<file path="config.mk">
export PLATFORM = asap7
export DESIGN_NAME = ups_da_sched
export DESIGN_NICKNAME = d
export VERILOG_FILES = /design/src/rtl/ups_da_sched.sv
export SDC_FILE = /design/constraint.sdc
export NUM_CORES = 1
export LEC_CHECK = 0
export ABC_AREA = 1
export BUFFER_PORTS_ARGS = -buffer_cell BUFx2_ASAP7_75t_R
export CAP_MARGIN = 20
export CORE_MARGIN = 1
export CORE_UTILIZATION = 30
export CORNER = BC
export DETAILED_ROUTE_END_ITERATION = 10
export PLACE_DENSITY = 0.58
export SLEW_MARGIN = 20
export SYNTH_ARGS = -nofsm -noshare
export SYNTH_HDL_FRONTEND = slang
export SYNTH_SLANG_ARGS = --single-unit
</file>
<file path="constraint.sdc">
# times in ps, capacitances in fF
create_clock -name clk -period 366 [get_ports clk]
set_input_delay 18.3 -clock clk [delete_from_list [all_inputs] [get_ports clk]]
set_output_delay 18.3 -clock clk [all_outputs]
set_load 2 [all_outputs]
</file>
<file path="src/rtl/ups_da_sched.sv">
`default_nettype none
// ============================================================================
//  Module   : ups_da_sched
//  Purpose  : Two-channel DAC update scheduler. Host and control-loop codes
//             are coalesced into one pending slot per channel and issued to
//             the DAC serializer with a busy handshake, a busy-rise timeout
//             and a minimum idle gap between transactions.
//  Ports    : clk, rst_n (async assert, active-low), en (issue enable)
//             hst_dv0/1, hst_data0/1 : host update strobes and codes
//             ctl_dv0/1, ctl_data0/1 : control-loop update strobes and codes
//             da_busy                : serializer busy
//             da_dv0/1, da_data0/1   : issue strobes and held issued codes
//             pend, drop_cnt, err, err_clr, idle : status
//  Revision : 1.0 - initial release
// ============================================================================
module ups_da_sched #(
    parameter int GAP_CYC = 16,
    parameter int BUSY_TO = 8
) (
    input  logic        clk,
    input  logic        rst_n,
    input  logic        en,
    input  logic        hst_dv0,
    input  logic        hst_dv1,
    input  logic [11:0] hst_data0,
    input  logic [11:0] hst_data1,
    input  logic        ctl_dv0,
    input  logic        ctl_dv1,
    input  logic [11:0] ctl_data0,
    input  logic [11:0] ctl_data1,
    input  logic        da_busy,
    output logic        da_dv0,
    output logic        da_dv1,
    output logic [11:0] da_data0,
    output logic [11:0] da_data1,
    output logic [1:0]  pend,
    output logic [7:0]  drop_cnt,
    output logic        err,
    input  logic        err_clr,
    output logic        idle
);

    localparam int c_gap_w = (GAP_CYC > 0) ? $clog2(GAP_CYC + 1) : 1;
    localparam int c_tmr_w = (BUSY_TO > 1) ? $clog2(BUSY_TO) : 1;
    localparam logic [c_gap_w-1:0] c_gap_load = c_gap_w'(GAP_CYC);
    localparam logic [c_tmr_w-1:0] c_tmr_last = c_tmr_w'(BUSY_TO - 1);

    typedef enum logic [2:0] {
        ST_IDLE      = 3'd0,
        ST_ISSUE     = 3'd1,
        ST_WAIT_BUSY = 3'd2,
        ST_WAIT_DONE = 3'd3,
        ST_GAP       = 3'd4
    } state_t;

    state_t              state_q, state_d;
    logic [1:0]          pend_q, pend_d;
    logic [11:0]         pdata_q [2];
    logic [11:0]         pdata_d [2];
    logic [11:0]         hold_q  [2];
    logic [11:0]         hold_d  [2];
    logic [7:0]          drop_q, drop_d;
    logic                err_q, err_d;
    logic [c_tmr_w-1:0]  tmr_q, tmr_d;
    logic [c_gap_w-1:0]  gap_q, gap_d;

    logic [1:0]          w_hst_dv, w_ctl_dv, w_issuing;
    logic [11:0]         w_hst_data [2];
    logic [11:0]         w_ctl_data [2];
    logic [2:0]          w_drops;
    logic [8:0]          w_drop_sum;
    logic                w_timeout;

    assign w_hst_dv      = {hst_dv1, hst_dv0};
    assign w_ctl_dv      = {ctl_dv1, ctl_dv0};
    assign w_hst_data[0] = hst_data0;
    assign w_hst_data[1] = hst_data1;
    assign w_ctl_data[0] = ctl_data0;
    assign w_ctl_data[1] = ctl_data1;

    // Channels issued in the current cycle: every pending channel while in ISSUE.
    assign w_issuing = (state_q == ST_ISSUE) ? pend_q : 2'b00;

    // Pending slots, issued-code hold registers and drop accounting.
    always_comb begin
        pend_d  = pend_q;
        pdata_d = pdata_q;
        hold_d  = hold_q;
        w_drops = 3'd0;
        for (int k = 0; k < 2; k++) begin
            if (w_issuing[k]) begin
                hold_d[k] = pdata_q[k];
            end
            if (w_hst_dv[k] || w_ctl_dv[k]) begin
                // Host wins a same-cycle collision; the control code is lost.
                pend_d[k]  = 1'b1;
                pdata_d[k] = w_hst_dv[k] ? w_hst_data[k] : w_ctl_data[k];
                if (w_hst_dv[k] && w_ctl_dv[k]) begin
                    w_drops = w_drops + 3'd1;
                end
                // A refill of a channel that is leaving this cycle loses nothing.
                if (pend_q[k] && !w_issuing[k]) begin
                    w_drops = w_drops + 3'd1;
                end
            end else if (w_issuing[k]) begin
                pend_d[k] = 1'b0;
            end
        end
        w_drop_sum = {1'b0, drop_q} + {6'd0, w_drops};
        drop_d     = (w_drop_sum > 9'd255) ? 8'hFF : w_drop_sum[7:0];
    end

    // Transaction sequencing.
    always_comb begin
        state_d   = state_q;
        tmr_d     = tmr_q;
        gap_d     = gap_q;
        w_timeout = 1'b0;
        case (state_q)
            ST_IDLE: begin
                if (en && (pend_q != 2'b00) && !da_busy) begin
                    state_d = ST_ISSUE;
                end
            end
            ST_ISSUE: begin
                state_d = ST_WAIT_BUSY;
                tmr_d   = '0;
            end
            ST_WAIT_BUSY: begin
                if (da_busy) begin
                    state_d = ST_WAIT_DONE;
                end else if (tmr_q == c_tmr_last) begin
                    w_timeout = 1'b1;
                    state_d   = ST_GAP;
                    gap_d     = c_gap_load;
                end else begin
                    tmr_d = tmr_q + 1'b1;
                end
            end
            ST_WAIT_DONE: begin
                if (!da_busy) begin
                    gap_d   = c_gap_load;
                    state_d = (GAP_CYC == 0) ? ST_IDLE : ST_GAP;
                end
            end
            ST_GAP: begin
                // The cycle that sees the count at one (or zero after a
                // timeout with no gap) is the last GAP cycle.
                if (gap_q <= c_gap_w'(1)) begin
                    state_d = ST_IDLE;
                    gap_d   = '0;
                end else begin
                    gap_d = gap_q - 1'b1;
                end
            end
            default: state_d = ST_IDLE;
        endcase
        // A timeout in the same cycle as err_clr keeps err set.
        err_d = w_timeout ? 1'b1 : (err_clr ? 1'b0 : err_q);
    end

    always_ff @(posedge clk or negedge rst_n) begin
        if (!rst_n) begin
            state_q <= ST_IDLE;
            pend_q  <= 2'b00;
            pdata_q <= '{default: '0};
            hold_q  <= '{default: '0};
            drop_q  <= 8'd0;
            err_q   <= 1'b0;
            tmr_q   <= '0;
            gap_q   <= '0;
        end else begin
            state_q <= state_d;
            pend_q  <= pend_d;
            pdata_q <= pdata_d;
            hold_q  <= hold_d;
            drop_q  <= drop_d;
            err_q   <= err_d;
            tmr_q   <= tmr_d;
            gap_q   <= gap_d;
        end
    end

    assign da_dv0   = w_issuing[0];
    assign da_dv1   = w_issuing[1];
    assign da_data0 = w_issuing[0] ? pdata_q[0] : hold_q[0];
    assign da_data1 = w_issuing[1] ? pdata_q[1] : hold_q[1];
    assign pend     = pend_q;
    assign drop_cnt = drop_q;
    assign err      = err_q;
    assign idle     = (state_q == ST_IDLE) && (pend_q == 2'b00);

endmodule
`default_nettype wire

</file>
<file path="asap7_excerpts/config.mk">
# From asap7/config.mk (excerpt)
# A value set with ?= is a default, which the design's own settings replace.
export DONT_USE_CELLS          = *x1p*_ASAP7* *xp*_ASAP7*
export DONT_USE_CELLS          += SDF* ICG*
export MIN_ROUTING_LAYER       ?= M2
export MIN_CLK_ROUTING_LAYER   ?= M4
export MAX_ROUTING_LAYER       ?= M7
</file>
<file path="asap7_excerpts/tech.lef">
# From asap7/lef/asap7_tech_1x_201209.lef (excerpt)
LAYER M1
  TYPE ROUTING ;
  DIRECTION VERTICAL ;
  PITCH 0.036 ;
  WIDTH 0.018 ;
END M1
LAYER M2
  TYPE ROUTING ;
  DIRECTION HORIZONTAL ;
  WIDTH 0.018 ;
  PITCH 0.045 0.036 ;
END M2
LAYER M3
  TYPE ROUTING ;
  DIRECTION VERTICAL ;
  PITCH 0.036 ;
  WIDTH 0.018 ;
END M3
LAYER M4
  TYPE ROUTING ;
  DIRECTION HORIZONTAL ;
  PITCH 0.048 ;
  WIDTH 0.024 ;
END M4
LAYER M5
  TYPE ROUTING ;
  DIRECTION VERTICAL ;
  PITCH 0.048 ;
  WIDTH 0.024 ;
END M5
LAYER M6
  TYPE ROUTING ;
  DIRECTION HORIZONTAL ;
  PITCH 0.064 ;
  WIDTH 0.032 ;
END M6
LAYER M7
  TYPE ROUTING ;
  DIRECTION VERTICAL ;
  PITCH 0.064 ;
  WIDTH 0.032 ;
  TYPE ROUTING ;
  DIRECTION VERTICAL ;
END M7
# From asap7/lef/asap7sc7p5t_28_R_1x_220121a.lef (excerpt)
SITE asap7sc7p5t
  CLASS CORE ;
  SIZE 0.054 BY 0.270 ;
END asap7sc7p5t
</file>
<file path="asap7_excerpts/setRC.tcl">
# From asap7/setRC.tcl (excerpt)
# Resistance in kohm and capacitance in fF, per um of wire. Final timing uses extracted values instead.
set_layer_rc -layer M2 -resistance 4.62311E-02 -capacitance 1.84542E-01
set_layer_rc -layer M3 -resistance 3.63251E-02 -capacitance 1.53955E-01
set_layer_rc -layer M4 -resistance 2.03083E-02 -capacitance 1.89434E-01
set_layer_rc -layer M5 -resistance 1.93005E-02 -capacitance 1.71593E-01
set_layer_rc -layer M6 -resistance 1.18619E-02 -capacitance 1.76146E-01
set_layer_rc -layer M7 -resistance 1.25311E-02 -capacitance 1.47030E-01
set_wire_rc -signal -resistance 3.23151E-02 -capacitance 1.73323E-01
set_wire_rc -clock -resistance 5.13971E-02 -capacitance 1.44549E-01
</file>
<file path="asap7_excerpts/cells.lib">
/* An excerpt, not the whole library; the values are those that the flow read. Cells: for some kinds
   of gate, the type with the most instances after synthesis of the first run. Some cells of the
   worst setup path after synthesis of the first run are included. Delay tables are given for some
   arcs of that path. Units and nominal conditions, the same in each file, are given once. Other
   cells, attributes and tables are omitted. */
/* asap7/lib/NLDM/asap7sc7p5t_AO_RVT_FF_nldm_211120.lib.gz */
library (asap7sc7p5t_AO_RVT_FF_nldm_211120) {
  delay_model : table_lookup;
  capacitive_load_unit (1,ff);
  leakage_power_unit : "1pW";
  time_unit : "1ps";
  voltage_unit : "1V";
  input_threshold_pct_fall : 50;
  input_threshold_pct_rise : 50;
  nom_temperature : 0;
  nom_voltage : 0.77;
  output_threshold_pct_fall : 50;
  output_threshold_pct_rise : 50;
  slew_lower_threshold_pct_fall : 10;
  slew_lower_threshold_pct_rise : 10;
  slew_upper_threshold_pct_fall : 90;
  slew_upper_threshold_pct_rise : 90;
  operating_conditions (PVT_0P77V_0C) {
    process : 1;
    temperature : 0;
    voltage : 0.77;
  }
  cell (AO21x1_ASAP7_75t_R) {
    area : 0.08748;
    leakage_power () {
      value : 82.0151;
    }
    pin (Y) {
      direction : output;
      function : "(A1 * A2) + (B)";
    }
    pin (A1) {
      direction : input;
      capacitance : 0.620008;
      rise_capacitance : 0.620008;
      fall_capacitance : 0.611597;
    }
    pin (A2) {
      direction : input;
      capacitance : 0.634173;
      rise_capacitance : 0.634173;
      fall_capacitance : 0.634001;
    }
    pin (B) {
      direction : input;
      capacitance : 0.634463;
      rise_capacitance : 0.626818;
      fall_capacitance : 0.634463;
    }
  }
}
/* asap7/lib/NLDM/asap7sc7p5t_INVBUF_RVT_FF_nldm_220122.lib.gz */
library (asap7sc7p5t_INVBUF_RVT_FF_nldm_211120) {
  cell (INVx1_ASAP7_75t_R) {
    area : 0.04374;
    leakage_power () {
      value : 32.6162;
    }
    pin (Y) {
      direction : output;
      function : "!A";
    }
    pin (A) {
      direction : input;
      capacitance : 0.683716;
      rise_capacitance : 0.683678;
      fall_capacitance : 0.683716;
    }
  }
}
/* asap7/lib/NLDM/asap7sc7p5t_SIMPLE_RVT_FF_nldm_211120.lib.gz */
library (asap7sc7p5t_SIMPLE_RVT_FF_nldm_250407) {
  lu_table_template (delay_template_7x7) {
    variable_1 : input_net_transition;
    variable_2 : total_output_net_capacitance;
  }
  cell (AND2x2_ASAP7_75t_R) {
    area : 0.08748;
    cell_leakage_power : 91.3895;
    leakage_power () {
      value : 91.3895;
    }
    pin (Y) {
      direction : output;
      function : "(A * B)";
    }
    pin (A) {
      direction : input;
      capacitance : 0.565527;
      rise_capacitance : 0.565527;
      fall_capacitance : 0.554236;
    }
    pin (B) {
      direction : input;
      capacitance : 0.577011;
      rise_capacitance : 0.576139;
      fall_capacitance : 0.577011;
    }
  }
  cell (NAND2x1_ASAP7_75t_R) {
    area : 0.08748;
    pin (Y) {
      direction : output;
      function : "(!A) + (!B)";
      timing () {
        related_pin : "B";
        timing_sense : negative_unate;
        timing_type : combinational;
        cell_rise (delay_template_7x7) {
          index_1 ("5, 10, 20, 40, 80, 160, 320");
          index_2 ("0.72, 1.44, 2.88, 5.76, 11.52, 23.04, 46.08");
          values ( \
            "6.22961, 8.31209, 12.2772, 19.9626, 35.14, 65.3641, 125.764", \
            "7.80387, 9.91639, 13.8902, 21.6295, 36.8554, 67.1283, 127.512", \
            "10.0462, 12.84, 17.2648, 25.0184, 40.2995, 70.6058, 131.058", \
            "13.3297, 16.99, 22.7989, 31.8865, 47.2529, 77.6117, 138.115", \
            "18.2496, 23.0692, 30.6842, 42.7136, 61.0688, 91.7357, 152.261", \
            "25.8527, 32.0535, 42.1948, 58.0262, 82.2779, 119.461, 180.477", \
            "38.1517, 46.3585, 59.5284, 80.5217, 112.785, 161.697, 236.168" \
          );
        }
      }
    }
    pin (A) {
      direction : input;
      capacitance : 1.07898;
      rise_capacitance : 1.07898;
      fall_capacitance : 1.04531;
    }
    pin (B) {
      direction : input;
      capacitance : 1.08055;
      rise_capacitance : 1.07894;
      fall_capacitance : 1.08055;
    }
  }
  cell (NOR2x1_ASAP7_75t_R) {
    area : 0.08748;
    cell_leakage_power : 45.8729;
    leakage_power () {
      value : 45.8729;
    }
    pin (Y) {
      direction : output;
      function : "(!A * !B)";
    }
    pin (A) {
      direction : input;
      capacitance : 1.08944;
      rise_capacitance : 1.05275;
      fall_capacitance : 1.08944;
    }
    pin (B) {
      direction : input;
      capacitance : 1.10419;
      rise_capacitance : 1.10419;
      fall_capacitance : 1.10223;
    }
  }
}
/* asap7/lib/NLDM/asap7sc7p5t_SEQ_RVT_FF_nldm_220123.lib */
library (asap7sc7p5t_SEQ_RVT_FF_nldm_220123) {
  lu_table_template (delay_template_7x7) {
    variable_1 : input_net_transition;
    variable_2 : total_output_net_capacitance;
  }
  cell (DFFASRHQNx1_ASAP7_75t_R) {
    area : 0.37908;
    leakage_power () {
      value : 190.671;
    }
    pin (QN) {
      direction : output;
      function : "IQN";
      timing () {
        related_pin : "CLK";
        timing_sense : non_unate;
        timing_type : rising_edge;
        cell_fall (delay_template_7x7) {
          index_1 ("5, 10, 20, 40, 80, 160, 320");
          index_2 ("0.72, 1.44, 2.88, 5.76, 11.52, 23.04, 46.08");
          values ( \
            "36.5224, 40.4407, 46.7566, 56.3899, 71.9257, 99.6584, 153.253", \
            "38.0546, 41.9779, 48.2945, 57.9249, 73.4601, 101.169, 154.744", \
            "40.8568, 44.7739, 51.0991, 60.73, 76.2625, 103.966, 157.508", \
            "45.0069, 48.9207, 55.2367, 64.8754, 80.4174, 108.155, 161.747", \
            "50.5199, 54.4289, 60.7485, 70.3828, 85.9414, 113.695, 167.257", \
            "57.7569, 61.6462, 67.9493, 77.5765, 93.1119, 120.851, 174.49", \
            "66.8251, 70.6945, 76.9778, 86.5942, 102.135, 129.85, 183.41" \
          );
        }
      }
    }
    pin (CLK) {
      direction : input;
      capacitance : 0.503152;
      rise_capacitance : 0.503152;
      fall_capacitance : 0.502958;
    }
    pin (D) {
      direction : input;
      capacitance : 0.623429;
      rise_capacitance : 0.623429;
      fall_capacitance : 0.620511;
    }
    pin (RESETN) {
      direction : input;
      capacitance : 0.802909;
      rise_capacitance : 0.802909;
      fall_capacitance : 0.800303;
    }
    pin (SETN) {
      direction : input;
      capacitance : 1.16446;
      rise_capacitance : 1.16211;
      fall_capacitance : 1.16446;
    }
    ff (IQN,IQNN) {
      clear : "!SETN";
      clocked_on : "CLK";
      next_state : "!D";
      preset : "!RESETN";
    }
  }
}
</file>
Cells and area after synthesis of the first run, for the excerpt's cell types
{ "synth_cells_by_type": {"columns": ["cell", "count", "total_area_um2"], "rows": [
  ["DFFASRHQNx1", 70, 26.536],
  ["INVx1", 69, 3.018],
  ["NOR2x1", 41, 3.587],
  ["AND2x2", 33, 2.887],
  ["AO21x1", 33, 2.887],
  ["NAND2x1", 15, 1.312],
  ["other types (22)", 106, 12.670],
  ["total", 367, 52.896]
]} }

Worst setup path after synthesis of the first run, arc by arc
No wires, ideal clock.
{ "synth_launch": {"path_kind": "flip-flop to flip-flop", "launch_clock_arrival_ps": 0.0} }
{ "synth_path_arcs": {"columns": ["cell", "pins", "edges", "input_slew_ps", "load_cap_fF", "cell_delay_ps"], "rows": [
  ["DFFASRHQNx1", "CLK->QN", "rise->fall", 0.0, 4.86, 51.8],
  ["NAND2x1", "A->Y", "fall->rise", 36.2, 2.18, 21.3],
  ["OAI21x1", "A2->Y", "rise->fall", 24.4, 2.16, 12.3],
  ["OAI21x1", "A2->Y", "fall->rise", 17.4, 6.71, 26.0],
  ["AOI21x1", "A2->Y", "rise->fall", 45.6, 2.55, 15.7],
  ["INVx2", "A->Y", "fall->rise", 21.3, 2.18, 10.0],
  ["AOI21x1", "A2->Y", "rise->fall", 11.9, 4.87, 15.8],
  ["FAx1", "CI->SN", "fall->fall", 29.6, 1.24, 39.9],
  ["AOI21x1", "B->Y", "fall->rise", 30.5, 2.54, 19.5],
  ["INVx2", "A->Y", "rise->fall", 25.0, 1.22, 7.0],
  ["OAI21x1", "A1->Y", "fall->rise", 8.4, 6.70, 24.0],
  ["NAND3x2", "A->Y", "rise->fall", 44.2, 6.30, 18.6],
  ["NAND2x1", "B->Y", "fall->rise", 27.1, 0.62, 10.8]
]} }
{ "synth_capture": {"arrival_ps": 272.7, "required_ps": 350.7, "slack_ps": 78.0} }

==> results.md, run 1 <==
* Via count at 4067
* Syn. warnings at 1
* M4 Wirelength at 101 um
* Gate Count Post-Synth at between 300 and 400
* Average cell area after synthesis at 0.144 um2
* Clk_skew at 2.76 ps
* P_leak at roughly 34 nW
* Wl on M2 at 441 um
* RSZ-0062 raised after global routing: no
* Fin crit period at about 310 ps
* Share of cells above drive strength 1 at 39.8%
* DR WL/cell at ~1.6 um
* Worst Setup End Kind: flip-flop
* DRT iter0 DRCs at 70
* Maxcap violations at 0
* Critical path class: reg2reg
* Vias in the first global route at 4005
* Layout Nets at 670
* Die ar. at 233 um2
* Post-CTS sizing at 0
* DRT antenna net count at 0
* Chip width at 15.3 um
* P&R area growth vs syn at 37.3%
* GRT Residual Overflow at 0
* Vias per cell at 5.71
* #FFs+latches synth at 70
* TritonCTS clock tree: built
* Rel. slew slack at 48.5%
* Die height at 15.3 um
* CTS root buffer: BUFx4
* Clock Tree Buf Depth at 2
* Core Footprint at 171 um2
* CTS Buf Count at 9
* Power Dens Cells at 18200 nW/um2
* Distinct cell type count after synthesis at 28
* Worst slew pin tran at ~160 ps
* Worst Hold Class: in2reg
* Period utilisation layout at around 85%
* Pin count of the biggest net entering global routing at ~70
* First drt pass iteration count at 2
* Hold slack at 5.95 ps
* Placed Area at 64.8 um2
* Worst path required time at between 300 and 400 ps
* CP Launch Type: flip-flop
* Highest-count cells in the layout ignoring fill and taps: BUFx2 (173), DFFASRHQNx1 (70), TIEHIx1 (70)
* Post-synth ARST share at 100%
* WL final at 1.14 mm
* Fill cells at 882
* Count of final hold-check violations at 0
* Initial Util at 30.9%
* Area leader, netlist: DFFASRHQNx1
* Post-Syn Area at about 53 um2
* Detailed placement HPWL at 814 um
* DR WL M3 at 548 um
* Tot GR Track Use at 6.15%
* Top FF cell, synth: DFFASRHQNx1
* Top cell type's share of synthesized area at 50.2%
* Setup violations, final at 0
* IO Pins at 95
* RePlAce Congestion at approximately 0.53
* Max FO, Critical Path at 6
* CTS H-tree lvls at 3
* Pins over their slew limit at 0
* # hold bufs at CTS at 75
* DRC at 0
* Peak VDD IR at 0.00423 V
* Buffers added on ports at 94
* Design Power at 1.32 mW
* Postcts setup bufs at 0
* FMAX at between 3000 and 4000 MHz
* Clk sink count at 70
* Run status: finished clean
* Clock-pin slew on the worst setup and hold paths at 19 ps
* First-pass GRT wire length at roughly 1.8 mm
* Final TNS setup at 0 ps
* Post-synthesis sequential area ratio at 50.2%
* Worst skew pair latency at between 40 and 50 ps
* Top post-synthesis cells by area: DFFASRHQNx1 (50%), NOR2x1 (6.8%), AO221x1 (6.6%)
* Worst EP arrival at 346 ps
* Finished Cell Area at 72.7 um2
* Antenna diodes at 0
* Number of cell rows at 48
* Commonest non-fill, non-tap cell in the layout: BUFx2
## cells in the mapped netlist (3+ instances only)
cell	n
AND2x2	33
NAND3x1	3
BUFx2	11
DFFASRHQNx1	70
AO21x1	33
OA21x2	7
INVx1	69
NOR2x1	41
OAI21x1	12
AND3x1	11
AOI21x1	14
XOR2x2	4
AO221x1	24
INVx2	4
NAND2x1	15
## layer usage
layer  vias to the layer above  part of all wire [%]  GRT usage, %
M5                           0                   4.3          2.25
M3                         193                    48          12.2
M6                           0                     0             0
M7                           -                     0             0
M1                        1604                     -             -
M2                        2216                    39          13.1
M4                          54                   8.9          2.63
## path summary, 6_finish.rpt
path | startpoint | endpoint | slack (ps) | depth (start not counted)
worst min-delay path | hst_data0[9] | pdata_q[21]$_DFFE_PN0P_ | 6 | 4
worst max-delay path | state_q[2]$_DFFE_PN0P_ | drop_cnt[2]$_DFF_PN0_ | 54 | 12
min in group asynchronous | rst_n | tmr_q[1]$_DFFE_PN0P_ | 7 | 4
worst min register to register | gap_q[4]$_DFFE_PN0P_ | gap_q[4]$_DFFE_PN0P_ | 38 | 1
max in group asynchronous | rst_n | pdata_q[0]$_DFFE_PN0P_ | 333 | 4
worst max register to register | state_q[2]$_DFFE_PN0P_ | drop_cnt[2]$_DFF_PN0_ | 54 | 12
## through the flow
step	utilization [%]	setup slack, ps	cells
after floorplan	-	78.0	436
after global placement	37.8	65.4	616
after detailed placement	37.8	56.6	616
after CTS	41.9	53.0	707
after global routing	42.4	40.4	712
final	42.4	53.7	712
## cells by family after synthesis
kind of cell / share of synthesized area [%]
xor gates and xnor gates: 1.21
AOI/OAI and AO/OA: 20.1
DFF: 50.2
adders and majority gates: 1.02
other: 0.0827
buffers and inverters: 7.94
and+or+nand+nor: 19.4
## final cells by class
type	count	area [um2]	share of cell area, %
inverter	73	3.25	4.48
clock inverter	6	0.539	0.743
sequential	70	26.5	36.5
tie	70	3.06	4.21
multi-input combinational	211	22.1	30.4
timing repair buffer	176	13.4	18.4
tap	96	2.80	3.85
clock buffer	10	0.991	1.36
## flip-flops by register name, summed over array words and instances (netlist names)
name      flops
pend          2
hold_q       24
err           1
state_q       3
pdata_q      24
tmr_q         3
drop_cnt      8
gap_q         5
## power by group
group | switching [mW] | internal, mW
Combinational | 0.377 | 0.318
Sequential | 0.0605 | 0.382
Clock | 0.114 | 0.0730
## critical path, stage by stage, from the launching register on
cell and delay, ps:
DFFASRHQNx1 59, NAND2x1 23, OAI21x1 13, OAI21x1 28
AOI21x1 17, INVx2 10, AOI21x1 16, FAx1 44
AOI21x1 21, INVx2 7, OAI21x1 25, NAND3x2 20
NAND2x1 13
Note: power is estimated with default switching activity, not from simulation.
==> inputs of run 2 (changes only) <==
clock period = 320 ps   (was 366 ps; I/O delays follow)
==> run 2 against run 1 <==
Against the previous run:
- non-clock buffer count rose by 5
- die area unchanged
- critical path type unchanged
- first-iteration DRC count up 63%
- fmax rose by 3.3%
- cell area increased by 0.42%
- register-to-register slack worse by 36 ps
- worst setup slack got worse by 36 ps
- global-route usage grew 0.14 points
- sequential cell count is the same
- sequential power up 14%
- combinational power is 17% higher
- the run now ends with negative hold slack unresolved
==> results.md, run 2 (synthesized netlist as in run 1, its figures left out) <==
* Via count at 4100 (was 4067)
* Logic pwr share at 52.1% (was 52.5%)
* Setup violations, final at 0 (unchanged)
* Finished Cell Area at 73.0 um2 (was 72.7 um2)
* Worst path slowest cell: DFFASRHQNx1 (unchanged)
* Switching Fraction at 40.3% (was 41.7%)
* DRT iter0 DRCs at 114 (was 70)
* CTS root buffer: BUFx4 (unchanged)
* Commonest non-fill, non-tap cell in the layout: BUFx2 (unchanged)
* DRC at 0 (unchanged)
* Power Dens Cells at 21300 nW/um2 (was 18200 nW/um2)
* Fin cells at 716 (was 712)
* Post-Place Worst Slack at 15.1 ps (was 56.6 ps)
* Number of cell rows at 48 (unchanged)
* Worst slew pin tran at 148 ps (was 165 ps)
* Buffers added on ports at 94 (unchanged)
* Maxcap violations at 0 (unchanged)
* Design Power at 1.55 mW (was 1.32 mW)
* Core Footprint at 171 um2 (unchanged)
* Die ar. at 233 um2 (unchanged)
* Failing checks: negative hold slack
* CTS Buf Count at 9 (unchanged)
* Critical path class: reg2reg (unchanged)
* Crit path largest cell delay at 56 ps (was 59 ps)
* Switching power total at 626 uW (was 552 uW)
* Vias in the first global route at 4146 (was 4005)
* Period utilisation layout at 94.4% (was 85.3%)
* TritonCTS clock tree: built (unchanged)
* Count of final hold-check violations at 5 (was 0)
* Clk sink count at 70 (unchanged)
* Tot GR Track Use at 6.29% (was 6.15%)
* Placed Area at 65.4 um2 (was 64.8 um2)
* Pins over their slew limit at 0 (unchanged)
* CTS H-tree lvls at 3 (unchanged)
* P_int at 928 uW (was 773 uW)
* Clk_skew at 2.92 ps (was 2.76 ps)
* FMAX at 3310 MHz (was 3200 MHz)
* P_leak at 34.1 nW (was 33.7 nW)
* Worst path required time at 353 ps (was 400 ps)
* P&R area growth vs syn at 37.9% (was 37.3%)
* Final TNS setup at 0 ps (unchanged)
* Worst Slack Setup Final at 17.8 ps (was 53.7 ps)
* Worst Hold Class: in2async (was in2reg)
* DR WL/cell at 1.59 um (was 1.60 um)
* Run status: finished with violations (was finished clean)
* Initial Util at 30.9% (unchanged)
* Die height at 15.3 um (unchanged)
* Highest-count cells in the layout ignoring fill and taps: BUFx2 (171), DFFASRHQNx1 (70), TIEHIx1 (70) (was BUFx2 (173), DFFASRHQNx1 (70), TIEHIx1 (70))
* Worst Setup End Kind: flip-flop (unchanged)
* Chip width at 15.3 um (unchanged)
* Share of cells above drive strength 1 at 40.2% (was 39.8%)
* Rel. slew slack at 53.7% (was 48.5%)
* CP Launch Type: flip-flop (unchanged)
* WL final at 1.14 mm (about the same)
* Clock share of power at 15.5% (was 14.2%)
* Max FO, Critical Path at 6 (unchanged)
* Crit-path cells: NAND2x1 -> OAI21x1 -> OAI21x1 -> AOI21x1 -> INVx2 -> AOI21x1 -> FAx1 -> AOI21x1 -> INVx2 -> OAI21x1 -> NAND3x2 -> NAND2x1 (unchanged)
* Pin count of the biggest net entering global routing at 37 (was 71)
* First-pass GRT wire length at 1.87 mm (was 1.84 mm)
* Antenna diodes at 0 (unchanged)
* Placed Cells at 622 (was 616)
* RSZ-0062 raised after global routing: no (unchanged)
* Peak VDD IR at 0.00444 V (was 0.00423 V)
* Clock-pin slew on the worst setup and hold paths at 17 ps (was 19 ps)
* IO Pins at 95 (unchanged)
* Worst skew pair latency at 47 ps (about the same)
* Flop pwr share at 32.3% (was 33.4%)
* DRT antenna net count at 0 (unchanged)
* Post-CTS sizing at 0 (unchanged)
* Vias per cell at 5.73 (was 5.71)
* GRT Residual Overflow at 0 (unchanged)
* FF-to-FF setup slack at 18 ps (was 54 ps)
* First drt pass iteration count at 4 (was 2)
* Fin crit period at 302 ps (was 312 ps)
* Worst EP arrival at 335 ps (was 346 ps)
* Clock Tree Buf Depth at 2 (unchanged)
* Layout Nets at 675 (was 670)
* RePlAce Congestion at 0.527 (was 0.526)
* Hold slack at -7.07 ps (was 5.95 ps)
* Detailed placement HPWL at 828 um (was 814 um)
run 2: changes by cell type in the layout (fill, tap and decap cells not counted), sizes merged:
cell and delta:
INV -2, BUF +6
run 2: path summary, 6_finish.rpt:
path | startpoint | to | cells after the start
hold / removal | rst_n | err$_DFFE_PN0P_ | 2
setup reg to reg | state_q[1]$_DFFE_PN0P_ | drop_cnt[1]$_DFF_PN0_ | 12
setup / recovery | state_q[1]$_DFFE_PN0P_ | drop_cnt[1]$_DFF_PN0_ | 12
min in group clk | hst_data1[7] | pdata_q[7]$_DFFE_PN0P_ | 4
max in group asynchronous | rst_n | gap_q[4]$_DFFE_PN0P_ | 3
hold reg to reg | gap_q[4]$_DFFE_PN0P_ | gap_q[4]$_DFFE_PN0P_ | 1
run 2: metrics by stage:
step	hold slack, ps	util (%)
6_report	-7.07	42.6
5_1_grt	0.880	42.6
4_1_cts	1.19	42.4
3_5_place_dp	32.4	38.2
3_3_place_gp	32.1	38.2
2_1_floorplan	-0.903	-
run 2: worst max-delay path, delay by kind of cell, from the launching register on:
kind            cells  cell delay [ps]
flops               1               56
compound gates      6              125
buf+inv             2               17
simple gates        3               46
fa+ha+maj           1               42
run 2: area by class of cell:
| cell class | instances | area (um2) |
|---|---|---|
| tie | 70 | 3.06 |
| inverter | 73 | 3.25 |
| sequential | 70 | 26.5 |
| multi-input combinational | 211 | 22.1 |
| timing repair buffer | 181 | 13.5 |
| fill | 912 | 98.5 |
| clock buffer | 11 | 1.39 |
| clock inverter | 4 | 0.350 |
| tap | 96 | 2.80 |
run 2: repair_timing:
item                                    CTS  global route
endpoints found under the hold margin    62             0
setup buffers                             0             2
hold buffers                             77             0
endpoints found under the setup margin    0             4
run 2: power groups by stage:
stage | combinational, mW | sequential (mW) | clock [mW]
2_1_floorplan | 0.609 | 0.505 | 0
3_5_place_dp | 0.781 | 0.512 | 0
6_report | 0.810 | 0.503 | 0.241
3_3_place_gp | 0.776 | 0.511 | 0
4_1_cts | 0.809 | 0.504 | 0.247
5_1_grt | 0.853 | 0.508 | 0.258
run 2: layer usage:
metal	GRT usage, %	up-vias	routed length (um)
M2	13.2	2237	423
M1	-	1611	-
M6	0	0	0
M4	2.51	56	111
M5	2.27	0	48
M3	12.8	196	557
M7	0	-	0
==> inputs of run 3 (changes only) <==
clock period = 290 ps   (was 320 ps; I/O delays follow)
==> run 3 against run 2 <==
Against the previous run:
- the flow now finishes without violations
- register-to-register slack got worse by 9 ps
- combinational power increased by 17%
- hold slack improved by 9.2 ps
- sequential cell count unchanged
- global-route usage about the same
- clock skew increased by 0.56 ps
==> results.md, run 3 (synthesized netlist as in run 1, its figures left out) <==
* Max FO, Critical Path at 4 (was 6)
* P_leak at 35.6 nW (was 34.1 nW)
* FF+latch area at 26.5 um2 (unchanged)
* Via count at 4246 (was 4100)
* DRT antenna net count at 0 (unchanged)
* Worst slew pin tran at 88.7 ps (was 148 ps)
* Clk sink count at 70 (unchanged)
* Clock-pin slew on the worst setup and hold paths at 19 ps (was 17 ps)
* Clk_skew at 3.48 ps (was 2.92 ps)
* Worst EP arrival at 317 ps (was 335 ps)
* WL final at 1.17 mm (was 1.14 mm)
* M2 Usage GRT at 13.4% (was 13.2%)
* Antenna diodes at 0 (unchanged)
* Worst path slowest cell: DFFASRHQNx1 (unchanged)
* Crit path largest cell delay at 52 ps (was 56 ps)
* GRT Residual Overflow at 0 (unchanged)
* Vias per cell at 5.75 (was 5.73)
* DRT iter0 DRCs at 111 (was 114)
* FMAX at 3560 MHz (was 3310 MHz)
* Worst path required time at 326 ps (was 353 ps)
* Critical path class: reg2reg (unchanged)
* CTS Buf Count at 9 (unchanged)
* Maxcap violations at 0 (unchanged)
* Die ar. at 233 um2 (unchanged)
* Layout Nets at 697 (was 675)
* First drt pass iteration count at 4 (unchanged)
* Run status: finished clean (was finished with violations)
* TritonCTS clock tree: built (unchanged)
* Detailed placement HPWL at 830 um (was 828 um)
* Multi-input gate area at 22.2 um2 (was 22.1 um2)
* Worst r2r path cells at 13 (was 12)
* Worst skew pair latency at 48 ps (was 47 ps)
* IO Pins at 95 (unchanged)
* Worst hold stages at 4
* Pins over their slew limit at 0 (unchanged)
* CP Launch Type: flip-flop (unchanged)
* Placed Cells at 630 (was 622)
* Vias in the first global route at 4240 (was 4146)
* DRC at 0 (unchanged)
* Highest-count cells in the layout ignoring fill and taps: BUFx2 (181), DFFASRHQNx1 (70), TIEHIx1 (70) (was BUFx2 (171), DFFASRHQNx1 (70), TIEHIx1 (70))
* Post-layout util at 43.7% (was 42.6%)
* Die height at 15.3 um (unchanged)
* Clock Tree Buf Depth at 2 (unchanged)
* Commonest non-fill, non-tap cell in the layout: BUFx2 (unchanged)
* Design Power at 1.74 mW (was 1.55 mW)
* Buffers added on ports at 94 (unchanged)
* Worst Setup End Kind: flip-flop (unchanged)
* Count of final hold-check violations at 0 (was 5)
* Peak VDD IR at 0.00491 V (was 0.00444 V)
* Chip width at 15.3 um (unchanged)
* P&R area growth vs syn at 41.5% (was 37.9%)
* Setup violations, final at 0 (unchanged)
* Rel. slew slack at 72.3% (was 53.7%)
* Pin count of the biggest net entering global routing at 71 (was 37)
* CTS root buffer: BUFx4 (unchanged)
* Initial Util at 30.9% (unchanged)
* Number of cell rows at 48 (unchanged)
* RePlAce Congestion at 0.540 (was 0.527)
* Core Footprint at 171 um2 (unchanged)
* Worst Hold Class: in2reg (was in2async)
* First-pass GRT wire length at 1.90 mm (was 1.87 mm)
* Tot GR Track Use at 6.34% (was 6.29%)
* Power Dens Cells at 23300 nW/um2 (was 21300 nW/um2)
* Share of cells above drive strength 1 at 42.5% (was 40.2%)
* Routing usage on M3 at 12.6% (was 12.8%)
* Fill cells at 858 (was 912)
* Fin crit period at 281 ps (was 302 ps)
* CTS H-tree lvls at 3 (unchanged)
* Crit-path cells: NAND2x1 -> OAI21x1 -> OAI21x1 -> AOI21x1 -> INVx2 -> AOI21x1 -> FAx1 -> AOI21x1 -> INVx2 -> OAI21x1 -> BUFx6f -> AOI21x1 -> OAI21x1 (was NAND2x1 -> OAI21x1 -> OAI21x1 -> AOI21x1 -> INVx2 -> AOI21x1 -> FAx1 -> AOI21x1 -> INVx2 -> OAI21x1 -> NAND3x2 -> NAND2x1)
* DR WL/cell at 1.59 um (about the same)
* Period utilisation layout at 96.9% (was 94.4%)
* Final TNS setup at 0 ps (unchanged)
* Gr busiest metal: M2 (unchanged)
* Fin cells at 739 (was 716)
* M4 Usage GRT at 2.46% (was 2.51%)
## run 3: cell types whose count changed in the layout (fill, tap and decap cells not counted)
cell,delta
BUFx3,+12
BUFx2,+10
BUFx12,-2
INVx5,+2
BUFx16f,+1
NAND2x1,-1
NAND2x2,+1
## run 3: routing by layer
layer	wire length, um	up-vias
M1	-	1656
M2	438	2328
M3	573	204
M4	108	58
M5	52	0
M6	0	0
M7	0	-
## run 3: final timing paths
check	endpoint	slack, ps	start
setup / recovery	drop_cnt[5]$_DFF_PN0_	9	state_q[1]$_DFFE_PN0P_
hold / removal	pdata_q[2]$_DFFE_PN0P_	2	hst_data1[2]
setup reg to reg	drop_cnt[5]$_DFF_PN0_	9	state_q[1]$_DFFE_PN0P_
hold reg to reg	gap_q[4]$_DFFE_PN0P_	39	gap_q[4]$_DFFE_PN0P_
max in group asynchronous	hold_q[1]$_DFF_PN0_	219	rst_n
min in group asynchronous	pdata_q[13]$_DFFE_PN0P_	6	rst_n
## run 3: power by group
part | total [mW] | internal (mW) | switching [mW]
clock network | 0.241 | 0.0929 | 0.148
logic | 0.949 | 0.453 | 0.496
registers | 0.551 | 0.482 | 0.0697
total | 1.74 | 1.03 | 0.714
## run 3: layout make-up
type | count | area share, %
clock inverter | 6 | 0.740
inverter | 73 | 4.34
sequential | 70 | 35.4
clock buffer | 10 | 1.32
timing repair buffer | 203 | 20.7
multi-input combinational | 211 | 29.6
tie | 70 | 4.09
tap | 96 | 3.74
## run 3: per-stage QoR
stage | worst slack [ps] | instance area [um2] | hold WS [ps]
final | 8.92 | 74.9 | 2.10
after global routing | -0.122 | 74.9 | 0.107
after CTS | 0.627 | 73.5 | 0.0204
after detailed placement | 2.88 | 66.1 | 30.9
after global placement | 9.27 | 66.1 | 30.7
after floorplan | 1.97 | 55.9 | -2.40
## run 3: critical path, delay by kind of cell (launching register included)
kind / cells / cell delay [ps]
adders and majority gates: 1 / 41
and+or+nand+nor: 1 / 18
DFF: 1 / 52
buffers and inverters: 3 / 35
AOI/OAI and AO/OA: 8 / 120
## run 3: what timing repair did
item / 4_1_cts / 5_1_grt
endpoints found under the hold margin: 27 / 31
gates cloned: 0 / 0
pin swaps: 1 / 5
setup buffers: 0 / 6
setup endpoints to repair: 1 / 6
gates resized for setup: 0 / 1
hold buffers: 80 / 6
